==> src/rtl/ram_stream_reader_pkg.sv <==
// ram_stream_pkg: shared types and constants for ram_stream_reader.
//   t_state      FSM state encoding. CSUM keeps its code even when the checksum
//                feature (RAM_STREAM_CHECKSUM_EN) is compiled out.
//   READ_LATENCY registered read latency of the upstream ram, in cycles.
package ram_stream_pkg;

  typedef enum logic [2:0] {
    IDLE  = 3'd0,
    READ  = 3'd1,
    LATCH = 3'd2,
    OUT   = 3'd3,
    CSUM  = 3'd4,
    DONE  = 3'd5
  } t_state;

  localparam int unsigned READ_LATENCY = 1;

endpackage

==> src/rtl/ram_stream_reader.sv <==
// ram_stream_reader: walks an inclusive, wrapping address range of a ram port
// (registered read, 1-cycle latency) and forwards each word on a valid/ready
// stream, holding the word stable until it is accepted.
//
// Optional feature macro: RAM_STREAM_CHECKSUM_EN -- when defined, an extra
// stream word carrying the XOR of all words of the transfer follows the data.
//
// Ports
//   in_clk            system clock, rising edge
//   in_rst            asynchronous active-low reset
//   in_start          start a transfer (sampled in IDLE only)
//   in_first_addr     first address of the range (sampled with in_start)
//   in_last_addr      last address of the range, inclusive
//   out_ram_read_ena  ram read enable
//   out_ram_addr      ram address (0 whenever read enable is low)
//   in_ram_data       ram read data
//   out_data          stream word (0 in IDLE)
//   out_valid         stream word valid
//   in_ready          consumer ready
//   out_busy          high in every state except IDLE
//   out_done          one-cycle pulse after the final word is accepted
module ram_stream_reader
  import ram_stream_pkg::*;
#(
  parameter int unsigned ADDR_BITS = 3,
  parameter int unsigned WORD_BITS = 8,
  parameter int unsigned NUM_WORDS = 2**ADDR_BITS
) (
  input  logic                 in_clk,
  input  logic                 in_rst,
  input  logic                 in_start,
  input  logic [ADDR_BITS-1:0] in_first_addr,
  input  logic [ADDR_BITS-1:0] in_last_addr,
  output logic                 out_ram_read_ena,
  output logic [ADDR_BITS-1:0] out_ram_addr,
  input  logic [WORD_BITS-1:0] in_ram_data,
  output logic [WORD_BITS-1:0] out_data,
  output logic                 out_valid,
  input  logic                 in_ready,
  output logic                 out_busy,
  output logic                 out_done
);

  t_state               state;
  t_state               state_next;
  logic [ADDR_BITS-1:0] cur_addr;
  logic [ADDR_BITS-1:0] remaining;
  logic [ADDR_BITS-1:0] next_addr;
  logic [WORD_BITS-1:0] data_q;
  logic                 last_word;

`ifdef RAM_STREAM_CHECKSUM_EN
  logic [WORD_BITS-1:0] csum_q;
`endif

  assign last_word = (remaining == '0);
  assign next_addr = (cur_addr == ADDR_BITS'(NUM_WORDS - 1)) ? '0
                                                            : cur_addr + ADDR_BITS'(1);

  // State register
  always_ff @(posedge in_clk or negedge in_rst) begin
    if (!in_rst) begin
      state <= IDLE;
    end else begin
      state <= state_next;
    end
  end

  // Next-state logic
  always_comb begin
    state_next = state;
    unique case (state)
      IDLE:  if (in_start) state_next = READ;
      READ:  state_next = LATCH;
      LATCH: state_next = OUT;
      OUT: begin
        if (in_ready) begin
          if (last_word) begin
`ifdef RAM_STREAM_CHECKSUM_EN
            state_next = CSUM;
`else
            state_next = DONE;
`endif
          end else begin
            state_next = READ;
          end
        end
      end
`ifdef RAM_STREAM_CHECKSUM_EN
      CSUM:  if (in_ready) state_next = DONE;
`else
      CSUM:  state_next = IDLE;
`endif
      DONE:  state_next = IDLE;
      default: state_next = IDLE;
    endcase
  end

  // Output logic
  always_comb begin
    out_ram_read_ena = (state == READ);
    out_ram_addr     = (state == READ) ? cur_addr : '0;
`ifdef RAM_STREAM_CHECKSUM_EN
    out_valid        = (state == OUT) || (state == CSUM);
`else
    out_valid        = (state == OUT);
`endif
    out_busy         = (state != IDLE);
    out_done         = (state == DONE);
    out_data         = (state == IDLE) ? '0 : data_q;
  end

  // Address / remaining counters and the output word register
  always_ff @(posedge in_clk or negedge in_rst) begin
    if (!in_rst) begin
      cur_addr  <= '0;
      remaining <= '0;
      data_q    <= '0;
    end else begin
      case (state)
        IDLE: begin
          if (in_start) begin
            cur_addr  <= in_first_addr;
            // modulo-2**ADDR_BITS difference: last<first yields the wrapped length
            remaining <= in_last_addr - in_first_addr;
            data_q    <= '0;
          end
        end
        // ram output register holds the word addressed in READ during this cycle
        LATCH: data_q <= in_ram_data;
        OUT: begin
          if (in_ready) begin
            if (last_word) begin
`ifdef RAM_STREAM_CHECKSUM_EN
              data_q <= csum_q;
`endif
            end else begin
              cur_addr  <= next_addr;
              remaining <= remaining - ADDR_BITS'(1);
            end
          end
        end
        default: ;
      endcase
    end
  end

`ifdef RAM_STREAM_CHECKSUM_EN
  // Accumulated as each word is latched, so it is complete by the final handshake
  always_ff @(posedge in_clk or negedge in_rst) begin
    if (!in_rst) begin
      csum_q <= '0;
    end else if (state == IDLE && in_start) begin
      csum_q <= '0;
    end else if (state == LATCH) begin
      csum_q <= csum_q ^ in_ram_data;
    end
  end
`endif

endmodule

==> config.mk <==
export PLATFORM = ihp-sg13g2
export DESIGN_NAME = ram_stream_reader
export DESIGN_NICKNAME = d
export VERILOG_FILES = /design/src/rtl/ram_stream_reader_pkg.sv /design/src/rtl/ram_stream_reader.sv
export SDC_FILE = /design/constraint.sdc
export NUM_CORES = 1
export LEC_CHECK = 0
export CAP_MARGIN = 20
export CORE_AREA = 24 24 87 90
export CTS_CLUSTER_DIAMETER = 120
export DETAILED_ROUTE_END_ITERATION = 10
export DIE_AREA = 0 0 111 114
export DONT_BUFFER_PORTS = 1
export SLEW_MARGIN = 10
export SYNTH_ARGS = -nofsm -noshare
export SYNTH_HDL_FRONTEND = slang
export SYNTH_SLANG_ARGS = --single-unit
==> constraint.sdc <==
create_clock -name in_clk -period 1.33 [get_ports in_clk]
set_clock_uncertainty 0.2 [all_clocks]
set_input_delay 0.133 -clock in_clk [delete_from_list [all_inputs] [get_ports in_clk]]
set_output_delay 0.133 -clock in_clk [all_outputs]
set_load 0.005 [all_outputs]
======== After elaboration in Yosys (flattened, before gate mapping) ========
Cells that the tools add are included.
storage, ports and cells
  bits in registers ....................... 17
  input port bits ......................... 18
  output and inout port bits .............. 15
  word-level logic and storage cells ...... 40
cells by class
  add/subtract/negate cells ............... 3
  eq/ne operators ......................... 8
  multiplexer cells ....................... 17
  reduce and logical (&&, ||, !) cells .... 8
operator list
  kind                   count
  $mux W3                11
  $mux W8                2
  $pmux W8 S2            1
  $pmux W3 S2            2
  $pmux W3 S4            1
  $eq A3 B2 Y1 const B   2
  $eq A3 B3 Y1 const B   2
  $logic_not A3 Y1       2
  $ne A2 B2 Y1 const B   2
  $reduce_and A2 Y1      2
  $reduce_and A4 Y1      1
  $reduce_bool A2 Y1     2
  $add A3 B1 Y3 const B  1
  $eq A3 B1 Y1 const B   1
  $reduce_bool A3 Y1     1
  $sub A3 B1 Y3 const B  1
  $sub A3 B3 Y3          1
  $ne A2 B1 Y1 const B   1

======== Logic depth before layout (Yosys ltp) ========
Gate-level depths: netlist (run 1).
  word-level depth ........................ 5
  depth in mapped cells ................... 6

======== Worst setup path before layout (run 1) ========
Ideal clock, no wire load.
  kind .................................... reg-to-reg
  start point ............................. register state[1]
  end point ............................... register remaining[0]
  setup time .............................. 117 ps
  arrival ................................. 809 ps
  path slack .............................. 204 ps
  stages on the path, launching flop included .. 7
  path buffers ............................ 2
  path through ............................ dfrbpq_1 > buf_8 > nand3b_1 > buf_4 > or3_1 > a221oi_1 > a21o_1
on the way
  cells in the longest elaborated chain, start to end .. 3
  elaborated cells between the ends (all ways) .. 8
  classes of those cells .................. eq/ne: 4; mux: 1; reduce/logical: 3
ends and longest elaborated chain
  item                                                   line                      RTL
  start: declaration                                     ram_stream_reader.sv:44   t_state state;
  start signal: assignment                               ram_stream_reader.sv:65   state <= state_next;
  $eq A3 B2 Y1 or $logic_not A3 Y1 (tied branches)       ram_stream_reader.sv:120  case (state)
  $ne A2 B2 Y1 (no source line) (tied with other cells)  n/a
  $reduce_and A4 Y1 (no source line)                     n/a
  end signal: assignment                                 ram_stream_reader.sv:125  remaining <= in_last_addr - in_first_addr;
  end signal: assignment                                 ram_stream_reader.sv:139  remaining <= remaining - ADDR_BITS'(1);
  end: declaration                                       ram_stream_reader.sv:47   logic [ADDR_BITS-1:0] remaining;
Several ways; a longest one is shown, not always the timed one.
A chain may end at the register's enable or synchronous reset.

======== Final worst setup path (run 1) ========
  start point ............................. register state[1]
  end point ............................... register cur_addr[0]
on the way
  cells in the longest elaborated chain, start to end .. 3
  elaborated cells between the ends (all ways) .. 8
  classes of those cells .................. eq/ne: 4; mux: 1; reduce/logical: 3
ends and longest elaborated chain
  item                                                   line                      RTL
  $eq A3 B2 Y1 or $logic_not A3 Y1 (tied branches)       ram_stream_reader.sv:120
  $ne A2 B2 Y1 (no source line) (tied with other cells)  n/a
  $reduce_and A4 Y1 (no source line)                     n/a
  end signal: assignment                                 ram_stream_reader.sv:123  cur_addr <= in_first_addr;
  end signal: assignment                                 ram_stream_reader.sv:138  cur_addr <= next_addr;
  end: declaration                                       ram_stream_reader.sv:46   logic [ADDR_BITS-1:0] cur_addr;
Several ways; a longest one is shown, not always the timed one.

==> results of run 1 <==
==> repair_timing <==
item,CTS,global route
endpoints found under the hold margin,34,0
resized for setup,0,3
endpoints found under the setup margin,0,7
hold buffers,16,0
==> metal layers <==
layer	part of all wire (%)	vias up	track usage (%)
Metal1	-	472	-
Metal2	55	426	12.1
Metal3	41	28	6.71
Metal4	3.7	0	0
Metal5	0	-	0
==> power breakdown <==
group | internal [W] | switching (W)
Sequential | 0.00101 | 0.000124
Combinational | 0.000325 | 0.000401
Clock | 0.0000815 | 0.000118
Total | 0.00141 | 0.000643
==> registers in the layout, indices dropped and copies added (netlist names) <==
| signal | count |
|---|---|
| remaining | 3 |
| cur_addr | 3 |
| state | 3 |
| data_q | 8 |
==> layout make-up <==
type | instances | area [um2]
clock inverters | 3 | 16.3
inverters | 16 | 87.1
flip-flops and latches | 17 | 835
repair buffers | 26 | 336
clock buffers | 5 | 45.4
multi-input cells | 80 | 835
fillers | 221 | 1650
==> cell usage in the layout, fill, tap and decap left out, types with 4 or more instances in the layout <==
master	instances
buf_1	9
and2_1	7
buf_2	6
o21ai_1	4
a221oi_1	5
a22oi_1	9
dfrbpq_1	16
nor2_1	9
dlygate4sd3_1	16
nor2b_1	8
inv_1	19
nand2_1	7
==> synthesized netlist by cell type <==
library cell,count,area share (%)
nand2b_1,3,1.5
nand3b_1,3,2.1
buf_1,2,0.80
inv_1,16,4.8
a221oi_1,5,4.0
buf_2,2,1.0
and2_1,7,3.5
nor2b_1,8,4.0
mux2_1,1,1.0
a21oi_1,3,1.5
a22oi_1,9,5.4
nor3_1,4,2.0
nor3_2,2,1.8
nand2_1,7,2.8
nand4_1,1,0.60
o21ai_1,4,2.0
xor2_1,1,0.80
or3_2,2,1.6
or3_1,2,1.4
buf_4,1,0.80
a21o_1,3,2.1
dfrbpq_1,17,46
nor2_1,9,3.6
xnor2_1,3,2.4
buf_8,1,1.3
nand3_1,3,1.5
==> stage by stage <==
stage,std cells,worst slack [ps]
after floorplan,119,204
after global placement,120,133
after detailed placement,120,120
after CTS,144,5.88
after global routing,147,9.87
final,147,97.2
==> worst register-to-register path: cells and delay by family, from the launching register on <==
kind	cells	stage delay, ps
AOI/OAI and AO/OA	1	140
DFF	1	260
muxes	1	130
and+or+nand+nor	2	400
==> final timing paths <==
path | end | slack [ps] | depth (start not counted) | startpoint
max in group asynchronous | data_q[0]$_DFFE_PN0P_ | 210 | 3 | in_rst
worst max-delay path | cur_addr[0]$_DFFE_PN0P_ | 100 | 4 | state[1]$_DFFE_PN0P_
min in group asynchronous | remaining[2]$_DFFE_PN0P_ | 430 | 2 | in_rst
worst min-delay path | remaining[1]$_DFFE_PN0P_ | 0.003 | 2 | in_start
worst max register to register | cur_addr[0]$_DFFE_PN0P_ | 100 | 4 | state[1]$_DFFE_PN0P_
worst min register to register | data_q[3]$_DFFE_PN0P_ | 110 | 2 | data_q[3]$_DFFE_PN0P_
==> cells by family after synthesis <==
group	Yosys count	synth area share (%)
DFF	17	45.8
buffers and inverters	22	8.68
AOI/OAI and AO/OA	24	15.0
and+or+nand+nor	51	26.4
xor gates and xnor gates	4	3.19
muxes	1	0.998
==> results.json, run 1 <==
{
  "status": "complete, no violations",
  "final-max-slew-violation-count": 0,
  "cts_sinks": 17,
  "gp_congestion": 0.493,
  "drtIter0Drc": 68,
  "netlist-cell-type-count": 26,
  "place_area_um2": 1800,
  "critPathMaxFanout": 6,
  "yosys_warnings": 1,
  "grtUsageTotal_pct": 4.53,
  "finalInstanceArea_um2": 2150,
  "overflow": 0,
  "setup-tns-final_ps": 0,
  "port_buffers": 0,
  "drc_errors": 0,
  "std_cell_rows": 16,
  "syn_area_um2": 1820,
  "cp_num_buf_inv": 0,
  "initial_core_util_pct": 47.8,
  "worstSetupEndpointType": "register",
  "clock_latency_ps": 190,
  "antenna_left": 0,
  "critPathRequiredTime_ps": 1200,
  "grt_pass1_wl_mm": 6.04,
  "area_growth_pct": 18.5,
  "tap_cells": 0,
  "hold_ws_ps": 0.00286,
  "antenna_found_initial": 0,
  "power_density_nw_per_um2": 955,
  "setup_violations": 0,
  "power_w": 0.00206,
  "drive_above_1_share_pct": 8.16,
  "postSynthCellCount": 119,
  "syn_avg_cell_area_um2": 15.3,
  "syn_nets": 137,
  "cp.arrival_ps": 1110,
  "critPathMaxStageDelay_ps": 260,
  "cts_buffer_depth": 2,
  "wl_metal4_um": 149,
  "ys_seq_area_share_pct": 45.8,
  "postCtsSetupRepairBufs": 0,
  "crit_chain": "nand3b_1 > or3_2 > a221oi_1 > mux2_1",
  "num_vias": 926,
  "die_x_um": 111,
  "cts_tree": "built",
  "cts_buffers": 5,
  "fmax_ghz": 0.811,
  "start_kind": "register",
  "die_y_um": 114,
  "wire_per_inst_um": 27.2,
  "num_antenna_cells": 0,
  "min_path_type": "in2reg",
  "dieArea_um2": 12700,
  "ios": 33,
  "nets": 164,
  "routed_wl_mm": 4.00,
  "grt_pass1_vias": 916,
  "cts.htree.levels": 2,
  "cellLeakagePower_nw": 114,
  "routed_via_density": 6.30,
  "cp_top_family": "simple AND/OR/NAND/NOR gates",
  "maxCapViolations": 0,
  "min_period_ps": 1230,
  "drt-metal2-wl_mm": 2.20,
  "tightest_slew_ps": 406,
  "fin_util_pct": 56.6,
  "cp_slowest_cell": "dfrbpq_1",
  "core_area_um2": 3800,
  "slew_headroom_pct": 83.8,
  "grt_setup_unrepaired": "no",
  "dp_hpwl_mm": 2.88,
  "path_clk_slew_ps": 60,
  "grt_max_degree": 18,
  "root_buffer": "buf_2",
  "ys_seq_elements": 17,
  "ir_drop_mv": 6.88,
  "path_class": "reg2reg",
  "dr_wl_metal3_mm": 1.66,
  "hold_viol_final": 0,
  "finalCritPeriodShare_pct": 92.7,
  "drv_fanout": 0,
  "first_pass_iters": 4
}
Power figures use the tool's default switching activity.
==> run 2: changes to the inputs <==
--- a/config.mk
+++ b/config.mk
@@ -11,6 +11,8 @@
 export DETAILED_ROUTE_END_ITERATION = 10
 export DIE_AREA = 0 0 111 114
 export DONT_BUFFER_PORTS = 1
+export GPL_TIMING_DRIVEN = 0
+export SETUP_SLACK_MARGIN = 0.2
 export SLEW_MARGIN = 10
 export SYNTH_ARGS = -nofsm -noshare
 export SYNTH_HDL_FRONTEND = slang
==> results.json, run 2 (same netlist as run 1, synthesis figures left out) <==
{
  "tightest_slew_ps": 176,
  "clock_latency_ps": 190,
  "wl_metal4_um": 160,
  "path_clk_slew_ps": 60,
  "root_buffer": "buf_2",
  "nets": 188,
  "hold_depth": 3,
  "tap_cells": 0,
  "min_path_type": "in2reg",
  "layout_commonest_cell": "dlygate4sd3_1",
  "std_cell_rows": 16,
  "setup_slack_ps": 3.91,
  "setup_violations": 0,
  "cts_tree": "built",
  "routed_wl_mm": 4.65,
  "first_pass_iters": 4,
  "ir_drop_mv": 6.80,
  "num_antenna_cells": 0,
  "port_buffers": 0,
  "critPathMaxFanout": 4,
  "hold_ws_ps": 32.4,
  "path_class": "reg2reg",
  "wire_per_inst_um": 27.2,
  "drt-metal2-wl_mm": 2.63,
  "largest_register_ffs": 8,
  "fmax_ghz": 0.754,
  "finalCritPeriodShare_pct": 99.7,
  "maxCapViolations": 0,
  "cp.arrival_ps": 1210,
  "top_layer": "Metal4",
  "grtUsageTotal_pct": 5.12,
  "hold_end": "cur_addr[1]$_DFFE_PN0P_",
  "drv_fanout": 0,
  "overflow": 0,
  "r2r_cells": 7,
  "dp_hpwl_mm": 3.08,
  "dieArea_um2": 12700,
  "r2r-start": "state[1]$_DFFE_PN0P_",
  "place_worst_setup_slack_ps": -156,
  "antenna_left": 0,
  "critPathRequiredTime_ps": 1220,
  "status": "complete, no violations",
  "final_cell_mix": "19 x dlygate4sd3_1, 16 x inv_1, 14 x dfrbpq_1, 12 x buf_1, 11 x buf_2",
  "worstReg2RegEnd": "cur_addr[0]$_DFFE_PN0P_",
  "top_register": "data_q",
  "routed_via_density": 5.90,
  "r2r_slack_ps": 4,
  "cellLeakagePower_nw": 96.4,
  "grt_setup_unrepaired": "yes",
  "grt_pass1_vias": 992,
  "slew_headroom_pct": 93.0,
  "num_vias": 1009,
  "cts.htree.levels": 2,
  "initial_core_util_pct": 47.8,
  "drc_errors": 0,
  "die_x_um": 111,
  "core_area_um2": 3800,
  "nFillCells": 165,
  "grt_pass1_wl_mm": 6.83,
  "finalInstanceArea_um2": 2730,
  "drive_above_1_share_pct": 27.5,
  "power_density_nw_per_um2": 987,
  "dr_wl_metal3_mm": 1.86,
  "cts_sinks": 17,
  "hold_viol_final": 0,
  "cts_buffers": 5,
  "gp_congestion": 0.497,
  "grt_max_degree": 18,
  "antenna_found_initial": 0,
  "drtIter0Drc": 111,
  "worstSetupEndpointType": "register",
  "die_y_um": 114,
  "place_area_um2": 1850,
  "worstHoldStart": "in_start",
  "min_period_ps": 1330,
  "ios": 33,
  "area_growth_pct": 50.0,
  "cts_buffer_depth": 2,
  "start_kind": "register",
  "final-max-slew-violation-count": 0
}
-- run 2: cell types whose count changed in the layout (fill, tap and decap cells not counted), sizes merged --
cell / delta
buf: +21
dlygate4sd3: +3
-- run 2: worst max-delay path, cell delays in order (launching register included) --
cell and delay, ps:
dfrbpq_2 200, buf_8 70, buf_16 60, nand3b_1 110, buf_1 100, or3_2 180
a221oi_1 160, mux2_1 130
-- run 2: metal layers --
| layer | vias to the layer above | track usage (%) |
|---|---|---|
| Metal1 | 520 | - |
| Metal5 | - | 0 |
| Metal2 | 459 | 14.2 |
| Metal3 | 30 | 7.27 |
| Metal4 | 0 | 0 |
-- run 2: power breakdown --
part	total, W	internal [W]	switching (W)
clock network	0.000207	0.0000815	0.000125
logic	0.00136	0.000794	0.000567
registers	0.00112	0.00101	0.000111
-- run 2: final cells by class --
type                            instances  area (um2)  share of cell area, %
Clock inverter                          3        16.3                  0.599
Buffer                                  6         109                   3.99
Timing Repair Buffer                   44         731                   26.8
Inverter                               16         107                   3.93
Multi-Input combinational cell         80         880                   32.3
Clock buffer                            5        45.4                   1.66
Sequential cell                        17         838                   30.7
-- run 2: through the flow --
| stage | total power, W | util [%] | setup TNS (ps) | cells |
|---|---|---|---|---|
| 2_1_floorplan | 0.00167 | - | 0 | 119 |
| 3_3_place_gp | 0.00182 | 47.8 | 0 | 119 |
| 3_5_place_dp | 0.00187 | 48.6 | -740 | 123 |
| 4_1_cts | 0.00253 | 67.2 | 0 | 165 |
| 5_1_grt | 0.00285 | 71.7 | -573 | 171 |
| 6_report | 0.00269 | 71.7 | 0 | 171 |
-- run 2: repair_timing --
item | CTS | global route
pin swaps | 14 | 7
setup buffers | 16 | 3
hold buffers | 18 | 1
hold endpoints to repair | 34 | 1
endpoints found under the setup margin | 22 | 38
gates resized for setup | 33 | 19
-- run 2: worst max path at each step --
stage                          from                        to  slack [ps]  cells after the start
2_1_floorplan  state[1]$_DFFE_PN0P_  remaining[0]$_DFFE_PN0P_         200                      6
3_3_place_gp   state[0]$_DFFE_PN0P_  remaining[0]$_DFFE_PN0P_         140                      5
3_5_place_dp   state[1]$_DFFE_PN0P_  remaining[1]$_DFFE_PN0P_        -160                      8
4_1_cts        state[1]$_DFFE_PN0P_   cur_addr[0]$_DFFE_PN0P_           7                      7
5_1_grt        state[1]$_DFFE_PN0P_   cur_addr[1]$_DFFE_PN0P_         -80                      8
6_report       state[1]$_DFFE_PN0P_   cur_addr[0]$_DFFE_PN0P_           4                      7
==> run 3: changes to the inputs <==
--- a/config.mk
+++ b/config.mk
@@ -12,7 +12,7 @@
 export DIE_AREA = 0 0 111 114
 export DONT_BUFFER_PORTS = 1
 export GPL_TIMING_DRIVEN = 0
-export SETUP_SLACK_MARGIN = 0.2
+export SETUP_SLACK_MARGIN = 0.3
 export SLEW_MARGIN = 10
 export SYNTH_ARGS = -nofsm -noshare
 export SYNTH_HDL_FRONTEND = slang
==> results.json, run 3 (same netlist as run 1, synthesis figures left out) <==
{
  "status": "finished with violations",
  "violations": "setup timing",
  "worstReg2RegEnd": "cur_addr[0]$_DFFE_PN0P_",
  "fin_util_pct": 67.8,
  "start_kind": "register",
  "grt_max_degree": 18,
  "num_vias": 974,
  "drv_fanout": 0,
  "min_path_type": "in2reg",
  "area_growth_pct": 41.8,
  "nets": 184,
  "dieArea_um2": 12700,
  "path_class": "reg2reg",
  "core_area_um2": 3800,
  "maxCapViolations": 0,
  "ir_drop_mv": 7.37,
  "worstSetupEndpointType": "register",
  "top_register": "data_q",
  "nFillCells": 195,
  "cts_buffer_depth": 2,
  "power_w": 0.00254,
  "cts_buffers": 5,
  "hold_depth": 3,
  "port_buffers": 0,
  "min_period_ps": 1350,
  "grt_pass1_vias": 1010,
  "path_clk_slew_ps": 60,
  "slew_headroom_pct": 92.9,
  "cellLeakagePower_nw": 97.4,
  "finalCritPeriodShare_pct": 102,
  "final-max-slew-violation-count": 0,
  "routed_via_density": 5.83,
  "setup_slack_ps": -22.3,
  "die_x_um": 111,
  "r2r_cells": 7,
  "grt_pass1_wl_mm": 6.60,
  "routed_wl_mm": 4.35,
  "cts_tree": "built",
  "grtUsageTotal_pct": 4.91,
  "critPathMaxFanout": 3,
  "setup_violations": 2,
  "cp.arrival_ps": 1240,
  "tap_cells": 0,
  "power_density_nw_per_um2": 984,
  "ios": 33,
  "drc_errors": 0,
  "overflow": 0,
  "r2r_slack_ps": -20,
  "antenna_found_initial": 0,
  "wl_metal4_um": 86,
  "initial_core_util_pct": 47.8,
  "wire_per_inst_um": 26.1,
  "cts.htree.levels": 2,
  "final_cell_mix": "17 x inv_1, 17 x dlygate4sd3_1, 15 x dfrbpq_1, 11 x buf_2",
  "placed_cells": 123,
  "hold_viol_final": 0,
  "std_cell_rows": 16,
  "num_antenna_cells": 0,
  "setup-tns-final_ps": -30.2,
  "first_pass_iters": 4,
  "r2r-start": "state[1]$_DFFE_PN0P_",
  "clock_latency_ps": 200,
  "dp_hpwl_mm": 2.94,
  "drt-metal2-wl_mm": 2.38,
  "worstHoldStart": "in_ready",
  "antenna_left": 0,
  "drive_above_1_share_pct": 28.1,
  "critPathRequiredTime_ps": 1210,
  "grt_setup_unrepaired": "yes",
  "fmax_ghz": 0.739,
  "hold_end": "remaining[0]$_DFFE_PN0P_",
  "fin_cells": 167,
  "dr_wl_metal3_mm": 1.89,
  "largest_register_ffs": 8,
  "gp_congestion": 0.503,
  "root_buffer": "buf_2",
  "cts_sinks": 17,
  "drtIter0Drc": 153,
  "tightest_slew_ps": 179,
  "die_y_um": 114
}
-- run 3: through the flow --
stage	worst slack (ps)	hold slack, ps	cell area [um2]
after floorplan	212	30.0	1820
after global placement	143	41.5	1820
after detailed placement	-184	41.6	1850
after CTS	-2.99	2.96	2480
after global routing	-78.3	3.87	2580
final	-22.3	6.15	2580
-- run 3: final cells by class --
type / count / area (um2) / share of cell area (%)
multi-input cells: 80 / 882 / 34.2
flip-flops and latches: 17 / 836 / 32.4
repair buffers: 40 / 610 / 23.6
plain buffers: 6 / 94.3 / 3.66
inverters: 16 / 94.3 / 3.66
clock inverters: 3 / 16.3 / 0.633
clock buffers: 5 / 45.4 / 1.76
-- run 3: how the worst max path moves through the flow --
stage                                     from                        to  slack (ps)  cells after the start
after floorplan           state[1]$_DFFE_PN0P_  remaining[0]$_DFFE_PN0P_         210                      6
after global placement    state[0]$_DFFE_PN0P_  remaining[0]$_DFFE_PN0P_         140                      5
after detailed placement  state[1]$_DFFE_PN0P_  remaining[0]$_DFFE_PN0P_        -180                      8
after CTS                 state[1]$_DFFE_PN0P_   cur_addr[0]$_DFFE_PN0P_          -3                      7
after global routing      state[1]$_DFFE_PN0P_   cur_addr[2]$_DFFE_PN0P_         -80                      8
final                     state[1]$_DFFE_PN0P_   cur_addr[0]$_DFFE_PN0P_         -20                      7
-- run 3: per-layer routing --
layer | track usage, % | part of all wire, %
Metal2 | 13.1 | 55
Metal5 | 0 | 0
Metal4 | 0 | 2.0
Metal3 | 7.30 | 43
-- run 3: report_power, final --
group	internal, W	switching, W
clock network	0.0000815	0.000126
registers	0.00101	0.000111
logic	0.000695	0.000511
-- run 3: worst max-delay path: stages (launching register included) --
cell	delay, ps
dfrbpq_2	200
buf_8	70
buf_16	60
nand3b_1	130
buf_1	100
or3_2	180
a221oi_1	170
mux2_1	130
-- run 3: what timing repair did --
item	in CTS	in global routing
hold endpoints to repair	33	0
setup endpoints to repair	30	39
resized for setup	35	14
setup buffers	15	2
pin swaps	15	7
hold buffers	17	0
